--- src/rtl/fifo_stream_reader_pkg.sv ---
// Shared constants and helpers for the FIFO read-side stream adapter.
package fifo_stream_reader_pkg;

  localparam logic [2:0] BUF_DEPTH = 3'd2;

  // Words committed to the holding buffer once this cycle's downstream pop retires.
  function automatic logic [2:0] fill_after(input logic [1:0] occ,
                                            input logic       inflight,
                                            input logic       pop);
    fill_after = {1'b0, occ} + {2'b00, inflight} - {2'b00, pop};
  endfunction

endpackage

--- src/rtl/fifo_stream_reader.sv ---
// Pops words from the synchronous FIFO and presents them on a valid/ready stream,
// hiding the FIFO's one-cycle read latency behind a 2-entry holding buffer.
module fifo_stream_reader
  import fifo_stream_reader_pkg::*;
#(
  parameter int DATA_WIDTH  = 8,
  parameter int COUNT_WIDTH = 16
) (
  input  logic                   clk,
  input  logic                   reset,
  input  logic                   fifo_empty,
  input  logic [DATA_WIDTH-1:0]  fifo_read_data,
  output logic                   fifo_read,
  output logic [DATA_WIDTH-1:0]  out_data,
  output logic                   out_valid,
  input  logic                   out_ready,
  input  logic                   flush,
  output logic [COUNT_WIDTH-1:0] words_out
);

  logic [1:0]             occ_r;
  logic [1:0]             occ_next_s;
  logic [1:0]             slot_s;
  logic                   inflight_r;
  logic                   drop_r;
  logic [DATA_WIDTH-1:0]  b0_r;
  logic [DATA_WIDTH-1:0]  b1_r;
  logic [DATA_WIDTH-1:0]  b0_next_s;
  logic [DATA_WIDTH-1:0]  b1_next_s;
  logic [COUNT_WIDTH-1:0] words_r;
  logic                   pop_s;
  logic                   push_s;
  logic                   read_s;

  // Pop/push decisions, read throttling and next buffer contents.
  always_comb begin
    pop_s      = (occ_r != 2'd0) & out_ready;
    push_s     = inflight_r & ~drop_r & ~flush;
    slot_s     = occ_r - {1'b0, pop_s};
    b0_next_s  = b0_r;
    b1_next_s  = b1_r;
    occ_next_s = slot_s + {1'b0, push_s};
    // A read is only issued if its word is guaranteed a free slot on arrival.
    if (!reset && !flush && !fifo_empty) begin
      read_s = (fill_after(occ_r, inflight_r, pop_s) < BUF_DEPTH);
    end else begin
      read_s = 1'b0;
    end
    if (pop_s) begin
      b0_next_s = b1_r;
    end else begin
      b0_next_s = b0_r;
    end
    if (push_s) begin
      case (slot_s)
        2'd0:    b0_next_s = fifo_read_data;
        2'd1:    b1_next_s = fifo_read_data;
        default: b1_next_s = b1_r;
      endcase
    end else begin
      b1_next_s = b1_next_s;
    end
    if (flush) begin
      occ_next_s = 2'd0;
    end else begin
      occ_next_s = occ_next_s;
    end
  end

  // Control state and delivered-word counter.
  always_ff @(posedge clk) begin
    if (reset) begin
      occ_r      <= 2'd0;
      inflight_r <= 1'b0;
      drop_r     <= 1'b0;
      words_r    <= {COUNT_WIDTH{1'b0}};
    end else begin
      occ_r      <= occ_next_s;
      inflight_r <= read_s;
      drop_r     <= flush & inflight_r;
      words_r    <= words_r + {{(COUNT_WIDTH-1){1'b0}}, pop_s};
    end
  end

  // Buffer payload; contents are meaningless while unoccupied, so no reset.
  always_ff @(posedge clk) begin
    b0_r <= b0_next_s;
    b1_r <= b1_next_s;
  end

  assign fifo_read = read_s;
  assign out_valid = (occ_r != 2'd0);
  assign out_data  = b0_r;
  assign words_out = words_r;

endmodule

--- config.mk ---
export PLATFORM = ihp-sg13g2
export DESIGN_NAME = fifo_stream_reader
export DESIGN_NICKNAME = d
export VERILOG_FILES = /design/src/rtl/fifo_stream_reader_pkg.sv /design/src/rtl/fifo_stream_reader.sv
export SDC_FILE = /design/constraint.sdc
export NUM_CORES = 1
export LEC_CHECK = 0
export BUFFER_PORTS_ARGS = -buffer_cell sg13g2_buf_4
export CAP_MARGIN = 20
export CORE_ASPECT_RATIO = 0.6
export CORE_MARGIN = 25
export CORE_UTILIZATION = 49
export CTS_BUF_LIST = sg13g2_buf_4 sg13g2_buf_8 sg13g2_buf_16
export DETAILED_ROUTE_END_ITERATION = 12
export GPL_TIMING_DRIVEN = 0
export PLACE_DENSITY = 0.77
export SLEW_MARGIN = 20
export SYNTH_ARGS = -nofsm -noshare
export SYNTH_HDL_FRONTEND = slang
export SYNTH_SLANG_ARGS = --single-unit
--- constraint.sdc ---
create_clock -name clk -period 1.27 [get_ports clk]
set_clock_uncertainty 0.2 [all_clocks]
set_input_delay 0.127 -clock clk [delete_from_list [all_inputs] [get_ports clk]]
set_output_delay 0.127 -clock clk [all_outputs]
set_load 0.05 [all_outputs]
======== Yosys cells after proc, flatten, opt, wreduce, memory -nomap -nowiden ========
Cells that the tools add are included.
word-level totals
  register bits ........................... 36
  logic and storage cells ................. 32
cells by class
  $add $sub $neg .......................... 5
  order comparisons ....................... 1
  eq/ne operators ......................... 1
  muxes and demuxes ....................... 4
  bitwise operators ....................... 6
  reductions and logical operators ........ 9
operators by type and width
  kind                                                  number
  two-way mux 8 bit                                     3
  adder 16 x 1 -> 16 bit                                1
  AND 1 bit                                             4
  adder 2 x 1 -> 3 bit                                  1
  zero test 1 bit                                       3
  < comparator 3 x 2 -> 1 bit (second input constant)   1
  subtractor 3 x 1 -> 3 bit                             1
  adder 2 x 1 -> 2 bit                                  1
  equality test 2 x 1 -> 1 bit (second input constant)  1
  logical AND 1 bit                                     2
  zero test 2 bit                                       1
  inverter 1 bit                                        2
  AND reduction 2 bit                                   1
  nonzero test 2 bit                                    1
  OR reduction 2 bit                                    1
  subtractor 2 x 1 -> 2 bit                             1
  two-way mux 1 bit                                     1

======== Longest topological paths before layout ========
Gate-level depths: netlist (run 1).
  word-level depth ........................ 6
  depth in mapped cells ................... 6
  mapped depth without buffers ............ 4

======== Worst setup path after synthesis (run 1) ========
OpenSTA, ideal clock, no wires.
  kind .................................... flip-flop to output port
  start ................................... register occ_r[0]
  end ..................................... output port fifo_read
  data arrival time ....................... 1095 ps
  slack ................................... -152 ps
  stages on the path, launching flop included .. 5
  path through ............................ dfrbpq_1 > nor2b_1 > nand2b_1 > a21oi_1 > nor4_1
on the way
  longest elaborated chain between the ends .. 5
  elaborated cells on any way between the ends .. 6
  classes of those cells .................. 2 x add/sub; 1 x order compare; 1 x mux; 1 x bitwise; 1 x reduce/logical
ends and longest elaborated chain
  item                                                                          line                          RTL
  from (decl)                                                                   fifo_stream_reader.sv:21      logic [1:0] occ_r;
  from (signal assigned)                                                        fifo_stream_reader.sv:78      occ_r <= occ_next_s;
  parallel branches: the longest is 2 deep, another holds adder 2 x 1 -> 3 bit  --
  subtractor 3 x 1 -> 3 bit *                                                   fifo_stream_reader_pkg.sv:10  fill_after = {1'b0, occ} + {2'b00, inflight} - {2'b00, pop};
  < comparator 3 x 2 -> 1 bit *                                                 fifo_stream_reader.sv:45      read_s = (fill_after(occ_r, inflight_r, pop_s) < BUF_DEPTH);
  two-way mux 1 bit *                                                           fifo_stream_reader.sv:44      if (!reset && !flush && !fifo_empty) begin
  to (decl)                                                                     fifo_stream_reader.sv:13      output logic fifo_read,
Mark *: on every way between the ends.

======== Worst setup path in the final report (run 1) ========
  start ................................... register words_r[2] (netlist: words_out[2])
  end ..................................... register words_r[9] (netlist: words_out[9])
on the way
  longest elaborated chain between the ends .. 1
ends and longest elaborated chain
  item                    line                      RTL
  from (decl)             fifo_stream_reader.sv:30  logic [COUNT_WIDTH-1:0] words_r;
  from (signal assigned)  fifo_stream_reader.sv:76  words_r <= {COUNT_WIDTH{1'b0}};
  from (signal assigned)  fifo_stream_reader.sv:81  words_r <= words_r + {{(COUNT_WIDTH-1){1'b0}}, pop_s};
  adder 16 x 1 -> 16 bit  fifo_stream_reader.sv:81
No other way between the ends.
A chain may end at the register's enable or synchronous reset.

==> results.md, run 1 <==
* Status: finished with violations
* Failing checks: negative setup slack
* Top cells by area, synth: dfrbpq_1, mux2_1, xnor2_1
* Die height at 112 µm
* Ys flop type: dfrbpq_1
* Worst-Skew Late Latency at 0.22 ns
* Critical path's slowest cell: dfrbpq_2
* Metal4 Use GR at 0%
* Chip width at 154 µm
* Max-cap violations at 0
* Worst setup path startpoint: words_out[2]$_SDFF_PP0_
* Remaining DRCs at 0
* Leak at 129 nW
* GRT Metal3 Usage at 8.04%
* Required time of the critical path at 1.17 ns
* Switching Share at 18.5%
* Critical-path maximum fanout at 3
* Routability cong. at 0.497
* Peak VDD IR at 5550 µV
* Crit Path Category: reg -> reg
* Most common cell in the synthesized netlist: dfrbpq_1
* Global routing's busiest layer: Metal2
* Pint at 2.06 mW
* Drt pass-1 iters at 4
* Pins over their slew limit at 0
* # diodes at 0
* Area Overhead vs Synth at 52.1%
* RSZ-0062 raised after global routing: true
* TritonCTS clock tree: built
* Hold Crit Class: in -> reg
* Worst-Margin Slew at 0.212 ns
* Worst setup SP type: register
* Clock network power share at 21.6%
* Min Hold Slack at 0.0138 ns
* Clock Path Buffers at 2
* Hold Vio Cnt, Final at 0
* Fin Setup TNS at -0.0812 ns
* H-tree Lvls at 3
* # port buffers at 38
* Critical Path Max Stage Delay at 0.19 ns
* Grt ovf at 0
* Synth cell types at 29
* Total power at 2.53 mW
* Combinational cell fraction of total power at 13.5%
* CP top delay family: simple AND/OR/NAND/NOR gates
* Min cycle time layout at 1.31 ns
* Final WL at 6490 µm
* Most frequent cells after synthesis: dfrbpq_1, mux2_1, nor2_1
* Tcrit/Tclk final at 103%
* Placed insts at 233
* Tot GR Track Use at 5.06%
* R2R Path Start: words_out[2]$_SDFF_PP0_
* Setup-failing EPs final at 7
* Row cnt at 16
* Setup WS post-layout at -0.0408 ns
* Fin cells at 293
* Metal2 Usage GRT at 12.8%
* Tap cells at 0
* Syn avg cell area at 20.3 µm²
* ANT nets after route at 0
* Highest clock rate at 763 MHz
* Post-DP HPWL at 4350 µm
* Fraction of layout cells with a size suffix above 1 at 27.6%
* Ports at 39
* Switch Pwr at 0.469 mW
* Initial DRC count at 62
* Synthesized area at 3170 µm²
* Clock slew at reported path FFs at 0.04 ns
* PwrDens at 524 nW/µm²
* Number of synthesized register bits at 36
* Synth top area share at 55.6%
* Worst-path cell chain: nand3_1, buf_1, buf_1, buf_1, buf_1, nor4_2, xnor2_1, nor2_1
* Initial antenna violation count at 0
* Initial core utilization at 50.8%
* Clock Root Buffer: buf_4
* First-pass GRT wire length at 9660 µm
* HP Start: flush
* DR vias at 1452
* Seq/Total Area, Yosys at 55.6%
* Crit-path most repeated cell: buf_1
* Crit. End Element: register
* Vias per inst at 4.96
* Max-fanout violation count at 0
* TritonCTS Sinks at 36
* Critical path arrival at 1.21 ns
* # nets final at 301
* Ys Warns at 1
* Core box area at 6240 µm²
* Drt wl/cell at 22.1 µm
* Leading area contributor after synthesis: dfrbpq_1
* Die area at 17300 µm²
* Largest net degree at the start of global routing at 9
* Relative max-transition margin at 91.5%
* Vias in the first global route at 1531
* Post-Synthesis Cells at 156
* Total CTS buffers at 9
* Part of the power in registers at 64.9%
* Utilization after layout at 77.3%
* Crit path buf inv count at 4
layout make-up:
cell class / instances / area [µm²]
sequential: 36 / 1780
fill: 251 / 1420
multi-input combinational: 105 / 1360
timing repair buffer: 86 / 1140
tie: 36 / 261
clock buffer: 9 / 131
buffer: 6 / 70.8
inverter: 8 / 43.5
clock inverter: 7 / 38.1
cells in the final DEF (no fill, tap or decap):
cell           netlist  routed
buf_4                2      50
tiehi                1      36
dfrbpq_1            36      28
buf_1                2      27
mux2_1              27      27
inv_1                8      15
dlygate4sd3_1        0      15
nor2_1              13      12
xnor2_1              8       8
dfrbpq_2             0       8
o21ai_1              6       6
a21oi_2              0       5
nor3_1               5       5
buf_2                2       4
nand2_1              5       4
buf_8                0       4
nand4_1              4       4
nor4_2               1       3
and2_1               3       3
a21oi_1              8       3
nand3_1              3       3
or3_1                3       3
nor2b_2              0       2
nand2_2              1       2
xor2_1               2       2
and4_1               2       2
or4_1                2       2
nor4_1               4       2
or2_1                1       1
nand2b_1             1       1
nor2_2               0       1
nor3_2               1       1
a21o_1               1       1
nor2b_1              3       1
and3_1               1       1
buf_16               0       1
metal layers:
layer | routed length [µm] | vias to the layer above | part of all wire, %
Metal2 | 3650 | 632 | 56
Metal4 | 39 | 0 | 0.60
Metal3 | 2790 | 12 | 43
Metal5 | 0 | - | 0
Metal1 | - | 808 | -
sequential cells by signal (all words and copies together) (netlist names):
| name | count |
|---|---|
| out_data | 8 |
| b1_r | 8 |
| occ_r | 2 |
| drop_r | 1 |
| inflight_r | 1 |
| words_out | 16 |
through the flow:
step                instance area [µm²]  setup WS, ns
floorplan                          3450       0.00666
global placement                   4000       -0.0714
detailed placement                 4030        -0.183
CTS                                4640      -0.00790
global route                       4820        -0.129
finish                             4820       -0.0408
what timing repair did:
item,4_1_cts,5_1_grt
endpoints found under the setup margin,17,26
gates resized for setup,14,10
hold buffers,14,2
endpoints found under the hold margin,25,3
pin swaps,8,8
setup buffers,17,12
final timing paths:
kind | end | slack, ns | cells after the start
min | occ_r[0]$_SDFF_PP0_ | 0.01 | 4
min reg2reg | b1_r[5]$_DFFE_PP_ | 0.12 | 1
max | words_out[9]$_SDFF_PP0_ | -0.04 | 8
max reg2reg | words_out[9]$_SDFF_PP0_ | -0.04 | 8
worst register-to-register path: cells and delay by family (launching register included):
family        cells  stage delay [ns]
simple gates      3             0.34
buf+inv           4             0.33
flops             1             0.19
xor+xnor          1             0.12
power by group through the flow:
| stage | registers, mW | logic [mW] | clock network (mW) |
|---|---|---|---|
| after floorplan | 1.75 | 0.0939 | 0 |
| final | 1.64 | 0.341 | 0.545 |
| after detailed placement | 1.66 | 0.310 | 0 |
| after global placement | 1.66 | 0.306 | 0 |
| after CTS | 1.64 | 0.339 | 0.555 |
| after global routing | 1.65 | 0.361 | 0.605 |
kinds of logic after synthesis:
logic type,Yosys count,synth area share [%]
AOI/OAI and AO/OA,15,4.41
xor gates and xnor gates,10,4.58
buffers and inverters,14,3.32
DFF,36,55.6
muxes,27,15.4
other,1,0.229
and+or+nand+nor,53,16.4
(Power assumes the default switching activity.)
==> inputs of run 2 (changes only) <==
==> constraint.sdc (replaced) <==
create_clock -name clk -period 1.27 [get_ports clk]
set_clock_uncertainty 0.2 [all_clocks]
set_input_delay 0.1905 -clock clk [delete_from_list [all_inputs] [get_ports clk]]
set_output_delay 0.1905 -clock clk [all_outputs]
set_load 0.05 [all_outputs]
==> results.md, run 2 (synthesized netlist as in run 1, its figures left out) <==
* Reg2Reg Depth at 6 (-2)
* R2R setup slack at -0.07 ns (-0.03 ns)
* First-pass GRT wire length at 10200 µm (+6.1%)
* Fraction of layout cells with a size suffix above 1 at 29.4% (+1.7 points)
* Row cnt at 16 (unchanged)
* DR vias at 1514 (+4.3%)
* Die height at 112 µm (unchanged)
* Tot GR Track Use at 5.39% (+0.32 points)
* Post-DP HPWL at 4350 µm (unchanged)
* Setup WS post-layout at -0.0878 ns (-0.0470 ns)
* Vias per inst at 5.11 (+3.2%)
* Grt ovf at 0 (unchanged)
* Max-cap violations at 0 (unchanged)
* Worst setup SP type: register
* Max reg flops at 16 (unchanged)
* ANT nets after route at 0 (unchanged)
* Reg-to-reg endpoint: words_out[11]$_SDFF_PP0_
* Min cycle time layout at 1.36 ns (+0.0470 ns)
* Initial DRC count at 90 (+45%)
* Chip width at 154 µm (unchanged)
* Ports at 39 (unchanged)
* Clock Root Buffer: buf_4
* Initial core utilization at 50.8% (unchanged)
* Commonest non-fill, non-tap cell in the layout: buf_4
* Core box area at 6240 µm² (unchanged)
* TritonCTS clock tree: built
* Total power at 2.53 mW (+0.16%)
* Failing checks: negative setup slack
* Utilization after layout at 79.2% (+2.0 points)
* # diodes at 0 (unchanged)
* Pins over their slew limit at 0 (unchanged)
* Worst-Skew Late Latency at 0.23 ns (about the same)
* # nets final at 304 (+1.0%)
* Hold Vio Cnt, Final at 0 (unchanged)
* Crit. End Element: output pin
* H-tree Lvls at 3 (unchanged)
* Hold Crit Class: in -> reg
* Area Overhead vs Synth at 55.9%
* Vias in the first global route at 1584 (+3.5%)
* Peak VDD IR at 5090 µV (-8.4%)
* Initial antenna violation count at 0 (unchanged)
* Most frequent cells in the layout: buf_4, tiehi, buf_1, dfrbpq_1, mux2_1
* Tap cells at 0 (unchanged)
* Hold Path End: words_out[12]$_SDFF_PP0_
* Die area at 17300 µm² (unchanged)
* Required time of the critical path at 0.88 ns (-0.29 ns)
* Wire length on Metal4 at 147 µm (+280%)
* Setup-failing EPs final at 14 (+7)
* Metal3 routed WL at 2830 µm (+1.2%)
* Clock slew at reported path FFs at 0.04 ns (about the same)
* Highest clock rate at 736 MHz (-3.5%)
* Max-fanout violation count at 0 (unchanged)
* Worst-Margin Slew at 0.205 ns (-0.00753 ns)
* Fin cells at 296 (+1.0%)
* HP Start: reset
* R2R Path Start: words_out[0]$_SDFF_PP0_
* Fin Setup TNS at -0.539 ns (-0.458 ns)
* Final WL at 6890 µm (+6.2%)
* Tcrit/Tclk final at 107% (+3.7 points)
* WL Metal2 at 3920 µm (+7.1%)
* Remaining DRCs at 0 (unchanged)
* Largest net degree at the start of global routing at 9 (unchanged)
* Status: finished with violations
* WHS Path Cells at 3 (-1)
* Drt pass-1 iters at 4 (unchanged)
* # port buffers at 38 (unchanged)
* Critical-path maximum fanout at 4 (+1)
* Routability cong. at 0.497 (unchanged)
* Drt wl/cell at 23.3 µm (+5.2%)
* Leak at 125 nW (-2.6%)
* Critical path arrival at 0.97 ns (-0.24 ns)
* Clock Path Buffers at 2 (unchanged)
* Total CTS buffers at 9 (unchanged)
* Crit Path Category: reg -> out
* PwrDens at 512 nW/µm² (-2.3%)
* Placed insts at 233 (unchanged)
* TritonCTS Sinks at 36 (unchanged)
* Relative max-transition margin at 91.8% (+0.30 points)
* RSZ-0062 raised after global routing: true
[run 2: cell types whose count changed in the layout (fill, tap and decap cells not counted), sizes merged]
cell         delta
dlygate4sd3     -4
buf             +7
[run 2: cell type report]
type,count,area (µm²)
sequential,36,1780
multi-input combinational,105,1370
fill,232,1300
timing repair buffer,89,1210
tie,36,261
clock buffer,9,131
buffer,6,112
inverter,8,43.5
clock inverter,7,38.1
[run 2: critical path, stage by stage (launching register included)]
cell and delay [ns]:
dfrbpq_2 0.20, nor2b_2 0.06, nand2b_1 0.10, a21oi_2 0.09, nor4_2 0.16, buf_8 0.14
[run 2: metal layers]
| layer | vias to the layer above | global-route usage, % | part of all wire [%] |
|---|---|---|---|
| Metal3 | 36 | 8.35 | 41 |
| Metal2 | 660 | 13.9 | 57 |
| Metal4 | 0 | 0 | 2.1 |
| Metal5 | - | 0 | 0 |
| Metal1 | 818 | - | - |
[run 2: worst max-delay path by stage]
| stage | end | start | cells past startpoint | slack (ns) |
|---|---|---|---|---|
| 2_1_floorplan | words_out[12]$_SDFF_PP0_ | words_out[2]$_SDFF_PP0_ | 5 | 0.007 |
| 3_3_place_gp | words_out[15]$_SDFF_PP0_ | occ_r[1]$_SDFF_PP0_ | 5 | -0.07 |
| 3_5_place_dp | out_data[4]$_DFF_P_ | occ_r[1]$_SDFF_PP0_ | 6 | -0.18 |
| 4_1_cts | fifo_read | occ_r[0]$_SDFF_PP0_ | 5 | -0.05 |
| 5_1_grt | fifo_read | occ_r[0]$_SDFF_PP0_ | 5 | -0.16 |
| 6_report | fifo_read | occ_r[0]$_SDFF_PP0_ | 5 | -0.09 |
[run 2: stage by stage]
| stage | hold WS [ns] | instance area, µm² | setup slack (ns) |
|---|---|---|---|
| 2_1_floorplan | 0.0492 | 3450 | 0.00666 |
| 5_1_grt | 0.00817 | 4950 | -0.162 |
| 3_3_place_gp | 0.0963 | 4000 | -0.0714 |
| 6_report | 0.0206 | 4950 | -0.0878 |
| 3_5_place_dp | 0.0984 | 4030 | -0.183 |
| 4_1_cts | -0.00926 | 4660 | -0.0545 |
[run 2: report_power, final]
group,internal (mW),total (mW),switching [mW]
logic,0.165,0.342,0.177
registers,1.62,1.64,0.0248
clock network,0.276,0.548,0.272
[run 2: timing repair]
item,in CTS,in global routing
pin swaps,8,12
hold endpoints to repair,22,0
hold buffers,11,0
gates resized for setup,15,22
setup buffers,26,14
endpoints found under the setup margin,17,28
==> inputs of run 3 (changes only) <==
Settings changed: CORE_UTILIZATION 49 to 35, PLACE_DENSITY 0.77 to not set, PLACE_DENSITY_LB_ADDON set to 0.15.
==> results.md, run 3 (synthesized netlist as in run 1, its figures left out) <==
* Failing checks: negative setup slack
* TritonCTS Sinks at 36 (unchanged)
* FF+latch area at 1780 µm² (unchanged)
* Metal3 routed WL at 2890 µm (+2.1%)
* Final Instance Area at 4760 µm² (-3.9%)
* Placed cell area at 4030 µm² (unchanged)
* R2R Path Start: words_out[3]$_SDFF_PP0_
* H-tree Lvls at 3 (unchanged)
* Worst-Margin Slew at 0.190 ns (-0.0154 ns)
* Largest net degree at the start of global routing at 9 (unchanged)
* Combinational cell fraction of total power at 13.6% (about the same)
* Most frequent cells in the layout: buf_4, tiehi, buf_1
* Leak at 283 nW (+130%)
* Core box area at 8790 µm² (+41%)
* Worst-Skew Late Latency at 0.22 ns (about the same)
* First-pass GRT wire length at 9540 µm (-6.9%)
* # port buffers at 38 (unchanged)
* Max-cap violations at 0 (unchanged)
* Fraction of layout cells with a size suffix above 1 at 25.5% (-3.9 points)
* Fin cells at 290 (-2.0%)
* Chip width at 173 µm (+12%)
* TritonCTS clock tree: built
* Switch Pwr at 0.466 mW (-1.6%)
* Placed insts at 233 (unchanged)
* Remaining DRCs at 0 (unchanged)
* Clock slew at reported path FFs at 0.04 ns (about the same)
* Initial DRC count at 49 (-46%)
* FILL cells at 498 (+110%)
* RSZ-0062 raised after global routing: true
* Utilization after layout at 54.1% (-25 points)
* Post-DP HPWL at 4380 µm (+0.82%)
* # diodes at 0 (unchanged)
* Multi-input logic area at 1350 µm² (-1.3%)
* Area Overhead vs Synth at 49.9%
* Critical-path maximum fanout at 4 (unchanged)
* Max-fanout violation count at 0 (unchanged)
* Initial antenna violation count at 0 (unchanged)
* Status: finished with violations
* Routability cong. at 0.469 (-5.7%)
* Hold Vio Cnt, Final at 0 (unchanged)
* Tap cells at 0 (unchanged)
* Die height at 124 µm (+10%)
* Final WL at 6240 µm (-9.4%)
* Vias per inst at 4.88 (-4.5%)
* Relative max-transition margin at 92.4% (+0.62 points)
* HP Start: flush
* Setup WS post-layout at -0.0389 ns (+0.0489 ns)
* Vias in the first global route at 1482 (-6.4%)
* Crit. End Element: output pin
* Setup-failing EPs final at 1 (-13)
* Pins over their slew limit at 0 (unchanged)
* Drt wl/cell at 21.5 µm (-7.5%)
* PwrDens at 531 nW/µm² (+3.8%)
* Part of the power in registers at 64.9% (about the same)
* Crit Path Category: reg -> out
* Row cnt at 19 (+3)
* ANT nets after route at 0 (unchanged)
* Peak VDD IR at 5000 µV (-1.6%)
* DR vias at 1416 (-6.5%)
* Ports at 39 (unchanged)
* Drt pass-1 iters at 4 (unchanged)
* Clock Path Buffers at 2 (unchanged)
* Grt ovf at 0 (unchanged)
* Total CTS buffers at 9 (unchanged)
* WL Metal2 at 3330 µm (-15%)
* Critical path arrival at 0.92 ns (-0.05 ns)
* Tot GR Track Use at 3.96% (-1.4 points)
* Clock network power share at 21.5% (-0.2 points)
* Worst setup path startpoint: occ_r[0]$_SDFF_PP0_
* Max reg flops at 16 (unchanged)
* Required time of the critical path at 0.88 ns (about the same)
* Clock Root Buffer: buf_4
* Commonest non-fill, non-tap cell in the layout: buf_4
* Min cycle time layout at 1.31 ns (-0.0489 ns)
* Pint at 2.06 mW (about the same)
* # nets final at 299 (-1.6%)
* Worst setup SP type: register
* Switching Share at 18.5% (-0.26 points)
* Die area at 21400 µm² (+24%)
* Initial core utilization at 36.1% (-15 points)
* Wire length on Metal4 at 25 µm (-83%)
* Hold Crit Class: in -> reg
* Highest clock rate at 764 MHz (+3.7%)
* Tcrit/Tclk final at 103% (-3.9 points)
## run 3: cell types whose count changed in the layout (fill, tap and decap cells not counted), moves of 2 or more
cell / change
buf_4: -2
buf_16: -4
buf_2: -5
dlygate4sd3_1: +5
## run 3: layout make-up
| cell class | instances | area share (%) |
|---|---|---|
| inverter | 8 | 0.916 |
| sequential | 36 | 37.4 |
| clock inverter | 6 | 0.687 |
| buffer | 5 | 1.30 |
| multi-input combinational | 105 | 28.4 |
| clock buffer | 9 | 2.75 |
| timing repair buffer | 85 | 23.1 |
| tie | 36 | 5.49 |
## run 3: layer usage
layer | share of wire, % | track usage, % | vias up
Metal5 | 0 | 0 | -
Metal4 | 0.40 | 0 | 0
Metal3 | 46 | 6.97 | 6
Metal2 | 53 | 9.11 | 608
Metal1 | - | - | 802
## run 3: metrics by stage
step                      power [mW]  setup TNS (ns)  hold slack, ns  setup WS [ns]
after floorplan                 1.85               0          0.0492        0.00666
after global placement          1.97          -0.318          0.0933        -0.0959
after detailed placement        1.97           -2.09          0.0984         -0.189
after CTS                       2.55         -0.0722         0.00857        -0.0722
after global routing            2.62          -0.340          0.0586         -0.108
final                           2.53         -0.0389          0.0656        -0.0389
## run 3: worst paths after layout
| kind | endpoint | slack, ns | cells after the start |
|---|---|---|---|
| worst max-delay path | fifo_read | -0.04 | 5 |
| worst min-delay path | occ_r[0]$_SDFF_PP0_ | 0.07 | 4 |
| worst max register to register | words_out[8]$_SDFF_PP0_ | 0.01 | 5 |
| worst min register to register | b1_r[5]$_DFFE_PP_ | 0.12 | 1 |
## run 3: power by group through the flow
stage               registers [mW]  clock network (mW)  logic, mW
floorplan                     1.75                   0     0.0939
global placement              1.66                   0      0.308
detailed placement            1.66                   0      0.309
CTS                           1.64               0.569      0.342
global route                  1.64               0.615      0.366
finish                        1.64               0.543      0.343
## run 3: worst max-delay path, cell delays in order (launching register included)
cell and delay, ns:
dfrbpq_2 0.20, nor2b_2 0.06, nand2b_2 0.10, a21oi_2 0.06, nor4_2 0.14, buf_8 0.14
## run 3: repair_timing
action,4_1_cts,5_1_grt
hold endpoints to repair,22,1
pin swaps,7,7
setup buffers,13,14
hold buffers,15,1
gates resized for setup,12,7
endpoints found under the setup margin,17,30
